[config.mk]
export PLATFORM = asap7
export DESIGN_NAME = ysyx_24070016_wbu
export DESIGN_NICKNAME = d
export VERILOG_FILES = /design/src/rtl/ysyx_24070016_wbu.sv
export SDC_FILE = /design/constraint.sdc
export NUM_CORES = 1
export LEC_CHECK = 0
export ABC_AREA = 1
export BUFFER_PORTS_ARGS = -buffer_cell BUFx2_ASAP7_75t_R
export CAP_MARGIN = 20
export CORE_MARGIN = 1
export CORE_UTILIZATION = 55
export CORNER = WC
export DETAILED_ROUTE_END_ITERATION = 8
export GPL_ROUTABILITY_DRIVEN = 1
export PLACE_DENSITY_LB_ADDON = 0.25
export SLEW_MARGIN = 20
export SYNTH_ARGS = -nofsm -noshare
export SYNTH_HDL_FRONTEND = slang
export SYNTH_SLANG_ARGS = --single-unit
[constraint.sdc]
# times in ps, capacitances in fF
create_clock -name clk -period 1148 [get_ports clk]
set_input_delay 114.8 -clock clk [delete_from_list [all_inputs] [get_ports clk]]
set_output_delay 114.8 -clock clk [all_outputs]
set_load 3 [all_outputs]
[src/rtl/ysyx_24070016_wbu.sv]
// Write-back unit: retires execute results, waits for load data, drives the
// register-file write port and answers scoreboard (busy) queries for hazards.
module ysyx_24070016_wbu #(
    parameter int ADDR_WIDTH = 5,
    parameter int DATA_WIDTH = 32,
    parameter int NREG       = 16
) (
    input  logic                  clk,
    input  logic                  rst,
    input  logic                  exu_valid,
    output logic                  exu_ready,
    input  logic                  exu_wen,
    input  logic                  exu_is_load,
    input  logic [ADDR_WIDTH-1:0] exu_rd,
    input  logic [DATA_WIDTH-1:0] exu_data,
    input  logic                  lsu_valid,
    input  logic [DATA_WIDTH-1:0] lsu_data,
    output logic                  rf_wen,
    output logic [ADDR_WIDTH-1:0] rf_waddr,
    output logic [DATA_WIDTH-1:0] rf_wdata,
    input  logic [ADDR_WIDTH-1:0] chk_addr1,
    input  logic [ADDR_WIDTH-1:0] chk_addr2,
    output logic                  chk_busy1,
    output logic                  chk_busy2,
    output logic [31:0]           retired,
    output logic                  err
);

    localparam logic [0:0] IDLE      = 1'b0;
    localparam logic [0:0] WAIT_LOAD = 1'b1;

    // True for a writable destination: nonzero and below NREG.
    function automatic logic rd_ok(input logic [ADDR_WIDTH-1:0] a);
        return (a != {ADDR_WIDTH{1'b0}}) && (32'(a) < 32'(NREG));
    endfunction

    function automatic logic [NREG-1:0] decode(input logic [ADDR_WIDTH-1:0] a);
        logic [NREG-1:0] oh;
        oh = {NREG{1'b0}};
        for (int i = 0; i < NREG; i++) begin
            oh[i] = (a == ADDR_WIDTH'(i));
        end
        return oh;
    endfunction

    function automatic logic busy_lookup(input logic [NREG-1:0] vec,
                                         input logic [ADDR_WIDTH-1:0] a);
        logic hit;
        hit = 1'b0;
        for (int i = 0; i < NREG; i++) begin
            hit = hit | (vec[i] & (a == ADDR_WIDTH'(i)));
        end
        return hit;
    endfunction

    logic [0:0]            state_r, state_s;
    logic [NREG-1:0]       busy_r, busy_s;
    logic [ADDR_WIDTH-1:0] load_rd_r, load_rd_s;
    logic                  rf_wen_r, rf_wen_s;
    logic [ADDR_WIDTH-1:0] rf_waddr_r, rf_waddr_s;
    logic [DATA_WIDTH-1:0] rf_wdata_r, rf_wdata_s;
    logic [31:0]           retired_r, retired_s;
    logic                  err_r, err_s;
    logic                  accept_s;

    assign exu_ready = (state_r == IDLE);
    assign accept_s  = exu_valid & exu_ready;

    // Next-state logic for the FSM, scoreboard, write port and counters.
    always_comb begin
        state_s    = state_r;
        busy_s     = busy_r;
        load_rd_s  = load_rd_r;
        rf_wen_s   = 1'b0;
        rf_waddr_s = rf_waddr_r;
        rf_wdata_s = rf_wdata_r;
        retired_s  = retired_r;
        err_s      = err_r;
        case (state_r)
            IDLE: begin
                if (lsu_valid) begin
                    err_s = 1'b1;
                end else begin
                    err_s = err_r;
                end
                if (accept_s && exu_is_load) begin
                    state_s   = WAIT_LOAD;
                    load_rd_s = exu_rd;
                    if (rd_ok(exu_rd)) begin
                        busy_s = busy_r | decode(exu_rd);
                    end else begin
                        busy_s = busy_r;
                    end
                end else if (accept_s) begin
                    retired_s = retired_r + 32'd1;
                    if (exu_wen && rd_ok(exu_rd)) begin
                        rf_wen_s   = 1'b1;
                        rf_waddr_s = exu_rd;
                        rf_wdata_s = exu_data;
                    end else begin
                        rf_wen_s = 1'b0;
                    end
                end else begin
                    state_s = IDLE;
                end
            end
            WAIT_LOAD: begin
                // No timeout: the load response is the only way out, besides reset.
                if (lsu_valid) begin
                    state_s   = IDLE;
                    busy_s    = busy_r & ~decode(load_rd_r);
                    retired_s = retired_r + 32'd1;
                    if (rd_ok(load_rd_r)) begin
                        rf_wen_s   = 1'b1;
                        rf_waddr_s = load_rd_r;
                        rf_wdata_s = lsu_data;
                    end else begin
                        rf_wen_s = 1'b0;
                    end
                end else begin
                    state_s = WAIT_LOAD;
                end
            end
            default: begin
                state_s = IDLE;
                busy_s  = {NREG{1'b0}};
            end
        endcase
    end

    // State registers; reset aborts any pending load and clears the scoreboard.
    always_ff @(posedge clk or posedge rst) begin
        if (rst) begin
            state_r    <= IDLE;
            busy_r     <= {NREG{1'b0}};
            load_rd_r  <= {ADDR_WIDTH{1'b0}};
            rf_wen_r   <= 1'b0;
            rf_waddr_r <= {ADDR_WIDTH{1'b0}};
            rf_wdata_r <= {DATA_WIDTH{1'b0}};
            retired_r  <= 32'd0;
            err_r      <= 1'b0;
        end else begin
            state_r    <= state_s;
            busy_r     <= busy_s;
            load_rd_r  <= load_rd_s;
            rf_wen_r   <= rf_wen_s;
            rf_waddr_r <= rf_waddr_s;
            rf_wdata_r <= rf_wdata_s;
            retired_r  <= retired_s;
            err_r      <= err_s;
        end
    end

    assign rf_wen   = rf_wen_r;
    assign rf_waddr = rf_waddr_r;
    assign rf_wdata = rf_wdata_r;
    assign retired  = retired_r;
    assign err      = err_r;

    // A register is also busy while its write is still on the write port.
    assign chk_busy1 = rd_ok(chk_addr1) &
                       (busy_lookup(busy_r, chk_addr1) | (rf_wen_r & (rf_waddr_r == chk_addr1)));
    assign chk_busy2 = rd_ok(chk_addr2) &
                       (busy_lookup(busy_r, chk_addr2) | (rf_wen_r & (rf_waddr_r == chk_addr2)));

endmodule

# Word-level counts from Yosys, hierarchy flattened

Cells that the tools add are included.

Bits in registers: 93
Word-level logic and storage cells: 203
Input port bits: 85
Output and inout port bits: 74

Magnitude comparators: 4
$add $sub $neg: 1
Equality and inequality tests: 69
Bitwise operators: 73
Reduce and logical (&&, ||, !) cells: 19
Mux-type cells: 29

Operator list:

| kind                  | count |
|---|---|
| $mux 32               | 8 |
| $eq 5x4->1 const B    | 32 |
| $pmux 32 s2           | 2 |
| $eq 5x3->1 const B    | 16 |
| $mux 16               | 3 |
| $eq 5x2->1 const B    | 8 |
| $and 1x1->1           | 37 |
| $add 32x1->32 const B | 1 |
| $or 1x1->1            | 32 |
| $pmux 16 s2           | 1 |
| $mux 5                | 5 |
| $eq 5x1->1 const B    | 4 |
| $logic_not 5->1       | 4 |
| $lt 5x5->1 const B    | 4 |
| $reduce_bool 5->1     | 4 |
| $and 16x16->16        | 1 |
| $not 16->16           | 1 |
| $or 16x16->16         | 1 |
| $eq 5x5->1            | 2 |
| $ne 2x1->1 const B    | 5 |
| $pmux 5 s2            | 1 |
| $mux 1                | 7 |
| $logic_and 1x1->1     | 6 |
| $reduce_and 3->1      | 2 |
| other kinds (5)       | 8 |

# Logic depth before layout (Yosys ltp)

Gate-level depths: netlist of run 1.

Depth in word-level cells: 19
Mapped depth: 11
Depth with buffers taken out: 9

# Least setup slack after synthesis of run 1

No wires, ideal clock.

Kind: register to register
Start point: register state_r
End point: register retired_r[4] (netlist: retired[4])
Stages on the path, launching flop included: 11
Buffers on the path: 2
Data arrival time: 425.3 ps
Data required time: 1,113.4 ps
Period minus slack after synthesis: 459.9 ps
Slack: 688.1 ps
Setup time: 34.6 ps
Path through: DFFASRHQNx1 -> BUFx6f -> INVx5 -> NAND2x2 -> OAI21x1 -> BUFx3 -> NAND2x1 -> NOR2x1 -> NAND2x1 -> NOR2x1 -> XOR2x2

Word-level cells in the longest chain between the ends: 5
Elaborated cells between the ends (all ways): 8
Those cells by class: eq/ne: 3; mux: 1; bitwise: 2; reduce/logical: 2

Ends and longest elaborated chain:

| element                           | line | text |
|---|---|---|
| from (decl)                       | 56   | `logic [0:0] state_r, state_s;` |
| from (signal assigned)            | 143  | `state_r <= state_s;` |
| $not 1->1 (no source line)        | --   |  |
| $and 1x1->1                       | 67   | `assign accept_s = exu_valid & exu_ready;` |
| $logic_and 1x1->1                 | 86   | `if (accept_s && exu_is_load) begin` |
| $ne 2x2->1 (no source line)       | --   |  |
| $reduce_and 3->1 (no source line) | --   |  |
| to (signal assigned)              | 149  | `retired_r <= retired_s;` |
| to (decl)                         | 62   | `logic [31:0] retired_r, retired_s;` |

Several ways; a longest one is shown, not always the timed one.
A chain may end at the register's enable or synchronous reset.

# Worst setup path in the final report of run 1

Start point: register state_r
End point: register rf_wdata_r[14] (netlist: rf_wdata[14])

Word-level cells in the longest chain between the ends: 5
Elaborated cells between the ends (all ways): 10
Those cells by class: eq/ne: 5; mux: 1; bitwise: 2; reduce/logical: 2

Ends and longest elaborated chain:

| element                           | line | text |
|---|---|---|
| $not 1->1 (no source line)        | --   |  |
| $and 1x1->1                       | 67   |  |
| $logic_and 1x1->1                 | 86   |  |
| $ne 2x2->1 (no source line)       | --   |  |
| $reduce_and 5->1 (no source line) | --   |  |
| to (signal assigned)              | 139  | `rf_wdata_r <= {DATA_WIDTH{1'b0}};` |
| to (signal assigned)              | 148  | `rf_wdata_r <= rf_wdata_s;` |
| to (decl)                         | 61   | `logic [DATA_WIDTH-1:0] rf_wdata_r, rf_wdata_s;` |

Several ways; a longest one is shown, not always the timed one.

==> metrics, run 1 <==
height of the die=15.1 um; register area share after synthesis=0.376; final HPWL from detailed placement=1.55 mm; VDD IR max=between 800 and 900 uV; Setup Buffers After CTS=0; first-pass GRT wire length=between 3 and 4 mm; leakage power=1070 nW; worst hold path class=primary input to async pin; Row Count=48; clk buf depth=2; minimum hold slack=28.4 ps; per-cell routed wire length=about 1.8 um; DRT iter0 DRCs=roughly 140; Post-CTS Hold Buffers=0; P&R area growth vs syn=19.4%; vias per cell=~6.5; crit path max-delay cell type=DFFASRHQNx1; reg2reg setup slack=between 300 and 400 ps; Worst-path clk slew=42 ps; syn avg cell area=between 0.1 and 0.15 um2; Final Cycle Share=0.683; maximum clock rate=about 1300 MHz; Die Area=around 230 um2; Mapped Cells=715; largest net degree at the start of global routing=69; Die W=15.1 um; final setup vio count=0; RSZ-0062 raised after global routing=no; Util after Layout=0.664; Power per Cell Area=between 2000 and 3000 mW/mm2; relative slew slack=0.240; net switching power=about 120 uW; minimum clock period=between 700 and 800 ps; Fin. Hold Viols=0; PostCTS Resize Cnt=0; Total Routing Usage GR=0.106; Clock Tree Root=BUFx4; synth warn=1; Num CTS Buffers=9; Max Clock Skew=between 7 and 8 ps; Least-Margin Pin Slew=about 240 ps; crit path kind=flop to flop; vias in the first global route=about 6,400; Worst-Skew Late Latency=slightly below 100 ps; Congestion Overflow GR=0; DRC viols=0; Switching Share=0.428; final setup TNS=0 ps; combinational group share of total power=0.489; fraction of layout cells with a size suffix above 1=0.294; final wirelength=slightly below 2 mm; H-Tree Depth=3; TritonCTS clock tree=built; fin area=112 um2; Antenna Nets Post-Route=0; internal cell power=about 160 uW; Sink Count=between 90 and 100; fillers=roughly 950; status=complete, no violations; Worst R2R Path Depth=9; crit path max fanout=45; Port Buffers=about 160; part of the power in the clock network=0.143; fin. max-slew vios=0; Final nets=1,039; CP max stage delay=between 150 and 200 ps; MaxCap Viol Count=0; Flop pwr share=0.368; CP cell instances=INVx5, NAND2x2, OAI21x1, INVx3, NOR3x2, INVx4, NOR2x2, INVx5, OAI21x1; Placer Congestion=between 0.5 and 0.6; CORE AREA=approximately 170 um2; Data arrival, critical path=between 800 and 900 ps; DRT Pass-1 Iters=3; Worst setup SP type=flop; # IOs=~160; Vias=about 7,000; initial core utilization=0.556; synth unique cells=36; Most used DFF post-synth=DFFASRHQNx1; asr flop ratio synth=1.00; area of the mapped netlist=between 90 and 100 um2; Placement Cell Area=110 um2; number of diodes=0; crit end category=flop; Worst Path Required=1237 ps; flops & latches, synth=between 90 and 100
path summary, 6_finish.rpt:
path	from	endpoint
worst min-delay path	rst	retired[4]
worst max-delay path	state_r	rf_wdata[14]
max in group asynchronous	rst	busy_r[3]
min in group clk	lsu_data[10]	rf_wdata[10]
worst max register to register	state_r	rf_wdata[14]
worst min register to register	busy_r[8]	busy_r[8]
power by group through the flow:
| stage | clock (mW) | sequential [mW] | combinational [mW] |
|---|---|---|---|
| 6_report | 0.0406 | 0.104 | 0.138 |
| 5_1_grt | 0.0434 | 0.105 | 0.146 |
| 4_1_cts | 0.0411 | 0.104 | 0.139 |
| 3_5_place_dp | 0 | 0.106 | 0.138 |
| 3_3_place_gp | 0 | 0.106 | 0.137 |
| 2_1_floorplan | 0 | 0.104 | 0.109 |
sequential cells by signal, summed over array words and instances (netlist names):
| register | count |
|---|---|
| err | 1 |
| rf_waddr | 5 |
| busy_r | 16 |
| retired | 32 |
| rf_wdata | 32 |
| state_r | 1 |
| rf_wen | 1 |
| load_rd_r | 5 |
cells in the mapped netlist, types with 7 or more instances:
cell           n  area share
NOR2x1        73       0.068
DFFASRHQNx1   93        0.38
AO21x1        22       0.021
AND2x2        42       0.039
OAI21x1      106        0.13
OR3x1         18       0.017
INVx1        118       0.055
OA21x2        13       0.014
BUFx2         21       0.016
XOR2x2        23       0.039
NAND2x1       57       0.053
NAND3x1        8       0.014
XNOR2x2        9       0.015
AOI21x1       48       0.060
NOR3x1         7       0.012
AND3x1        23       0.021
placed cells by master (no fill, tap or decap), types with 2 or more instances in the layout:
master	Yosys	routed
DFFASRHQNx1	93	93
OA211x2	3	3
XNOR2x2	9	9
AOI22x1	3	3
NOR2x1	73	73
NOR3x1	7	7
BUFx4	0	9
OR2x2	2	2
INVx3	1	4
OA21x2	13	13
INVx5	2	2
OR4x1	2	2
AND3x1	23	23
NOR2x2	2	2
AOI21x1	48	48
AO22x1	3	3
BUFx2	21	161
OR3x1	18	18
AO21x1	22	22
NAND2x1	57	57
INVx1	118	117
OAI21x1	106	106
INVx2	2	2
TIEHIx1	1	93
INVx4	1	3
AND2x2	42	42
NAND3x1	8	8
XOR2x2	23	23
critical path, delay by kind of cell, from the launching register on:
| kind | cells | cell delay, ps |
|---|---|---|
| buffers and inverters | 4 | 315 |
| flip-flops | 1 | 174 |
| AND/OR/NAND/NOR | 3 | 146 |
| AO/OA/AOI/OAI | 2 | 109 |
layer usage:
| layer | track usage | wire, um |
|---|---|---|
| M2 | 0.234 | 690 |
| M3 | 0.217 | 957 |
| M4 | 0.0296 | 186 |
| M5 | 0.0386 | 98 |
| M6 | 0 | 0 |
| M7 | 0 | 0 |
metrics by stage:
step                setup WS (ps)  std cells  power, mW
floorplan                     599        807      0.213
global placement              395       1037      0.243
detailed placement            383       1037      0.245
CTS                           377       1052      0.284
global route                  326       1054      0.295
finish                        363       1054      0.283
kinds of logic after synthesis:
family                    Yosys count  synth area share
AOI/OAI and AO/OA                 200             0.242
xor gates and xnor gates           32            0.0547
buffers and inverters             152            0.0895
DFF                                93             0.376
other                               1          0.000466
and+or+nand+nor                   237             0.237
cell type report:
type | instances | area, um2 | area share
clock buffers | 10 | 1.09 | 0.00976
inverters | 124 | 5.69 | 0.0508
multi-input cells | 469 | 50.1 | 0.447
flip-flops and latches | 93 | 35.3 | 0.315
repair buffers | 164 | 12.4 | 0.111
well taps | 96 | 2.80 | 0.0250
tie cells | 93 | 4.07 | 0.0363
clock inverters | 5 | 0.627 | 0.00560
(Power assumes the default switching activity.)
==> inputs of run 2 (changes only) <==
- clock period: 1148 -> 743 ps (I/O delays scaled with it)
==> run 2 against run 1 <==
Compared with the run above:
- critical path depth is the same
- die area is the same
- non-clock buffer count grew 29
- wire length grew 2.2%
- largest power group unchanged
- global-route usage grew 0.072 points
- first-iteration DRC count shrank 28%
- final cell count grew 2.8%
- register-to-register slack lost 280 ps
- clock-buffer cell count grew 2
- sequential power grew 54%
==> metrics, run 2 (synthesis gave the netlist of run 1 again) <==
status=complete, no violations; Die W=15.1 um (unchanged); TritonCTS clock tree=built; CORE AREA=169 um2 (unchanged); fraction of layout cells with a size suffix above 1=0.316 (+0.0214); most frequent cells in the layout=191 x BUFx2, 117 x INVx1, 106 x OAI21x1; CP cell instances=INVx5, NAND2x2, OAI21x1, INVx3, NOR3x2, INVx4, NOR2x2, INVx5, OAI21x1; largest net degree at the start of global routing=73 (+5.8%); MaxCap Viol Count=0 (unchanged); final setup TNS=0 ps (unchanged); RSZ-0062 raised after global routing=no; Fin. Hold Viols=0 (unchanged); fin. max-slew vios=0 (unchanged); crit end category=flop; Final WS setup=86.0 ps (-277 ps); per-cell routed wire length=1.82 um (-0.60%); maximum clock rate=1520 MHz (+19%); clk buf depth=2 (unchanged); height of the die=15.1 um (unchanged); crit path max-delay cell type=DFFASRHQNx1; Antenna Nets Post-Route=0 (unchanged); hold path startpoint=lsu_data[26]; CP delay by family, top=buffers and inverters; Buf+Inv Stages, Crit Path=4 (unchanged); Power per Cell Area=3870 mW/mm2 (+53%); number of diodes=0 (unchanged); VDD IR max=1450 uV (+62%); DRT iter0 DRCs=102 (-28%); Vias=6,959 (+2.2%); Worst setup SP type=flop; Placer Congestion=0.572 (-2.5%); dpl ws=96.4 ps (-286 ps); Congestion Overflow GR=0 (unchanged); Die Area=227 um2 (unchanged); vias per cell=6.42 (-0.64%); leakage power=1100 nW (+2.9%); P&R area growth vs syn=21.9%; final HPWL from detailed placement=1.55 mm (+0.19%); Max Clock Skew=9.02 ps (+1.96 ps); Total Routing Usage GR=0.107 (+0.000721); Port Buffers=158 (unchanged); relative slew slack=0.298 (+0.0581); final setup vio count=0 (unchanged); r2r startpoint=state_r; Row Count=48 (unchanged); Final nets=1,068 (+2.8%); Util after Layout=0.678 (+0.0137); Final Cycle Share=0.884 (+0.201); crit path max fanout=37 (-18%); Storage cell area=35.3 um2 (unchanged); Least-Margin Pin Slew=225 ps (-18.6 ps); DRC viols=0 (unchanged); Clock Tree Root=BUFx4; Worst-path clk slew=41 ps (about the same); Worst Path Required=833 ps (-404 ps); Num CTS Buffers=9 (unchanged); crit path kind=flop to flop; minimum clock period=657 ps (-128 ps); worst hold path class=primary input to flop; CP max stage delay=134 ps (-40 ps); # IOs=159 (unchanged); fillers=968 (+1.5%); multi-input logic area=50.1 um2 (unchanged); CP startpoint=state_r; H-Tree Depth=3 (unchanged); Worst-Skew Late Latency=98 ps (+2 ps); final wirelength=1.98 mm (+2.2%); initial core utilization=0.556 (unchanged); Data arrival, critical path=747 ps (-127 ps); first-pass GRT wire length=3.14 mm (+0.74%); DRT Pass-1 Iters=4 (+1); Sink Count=93 (unchanged); commonest non-fill, non-tap cell in the layout=BUFx2; vias in the first global route=6,651 (+3.5%)
[run 2: worst min-delay path, cell delays in order]
cell     delay, ps
BUFx2           24
AOI21x1         19
OAI21x1         13
[run 2: final timing paths]
check	to	slack (ps)	cells past startpoint
worst max-delay path	rf_wdata[21]	86	9
worst min-delay path	rf_wdata[26]	6	3
worst max register to register	rf_wdata[21]	86	9
worst min register to register	busy_r[8]	83	1
max in group asynchronous	retired[27]	506	6
min in group asynchronous	retired[4]	10	3
[run 2: where the power goes]
part | total, mW | switching, mW | leakage, nW | internal (mW)
combinational | 0.215 | 0.129 | 860 | 0.0858
sequential | 0.160 | 0.0193 | 209 | 0.140
clock | 0.0674 | 0.0398 | 28.2 | 0.0276
[run 2: area by class of cell]
type | count | share of cell area
Inverter | 124 | 0.0497
Multi-Input combinational cell | 469 | 0.438
Clock inverter | 4 | 0.00497
Clock buffer | 12 | 0.0117
Tie cell | 93 | 0.0356
Timing Repair Buffer | 193 | 0.127
Tap cell | 96 | 0.0245
Sequential cell | 93 | 0.308
[run 2: layer usage]
layer,routed length (um),vias to the layer above,share of wire,GRT usage
M1,-,2711,-,-
M2,706,3755,0.36,0.237
M3,978,382,0.49,0.217
M4,185,111,0.094,0.0301
M5,106,0,0.054,0.0380
M6,0,0,0,0
M7,0,-,0,0
[run 2: per-stage QoR]
stage	hold slack [ps]	instances	total power, mW	area, um2
2_1_floorplan	79.5	807	0.329	97.8
3_3_place_gp	82.4	1039	0.374	110
3_5_place_dp	84.8	1039	0.376	110
4_1_cts	0.172	1064	0.442	112
5_1_grt	-0.0173	1084	0.460	114
6_report	5.62	1084	0.443	114
[run 2: timing repair]
action / 4_1_cts / 5_1_grt
gates resized for setup: 0 / 0
hold endpoints to repair: 9 / 36
setup buffers: 0 / 0
setup endpoints to repair: 0 / 0
hold buffers: 9 / 18
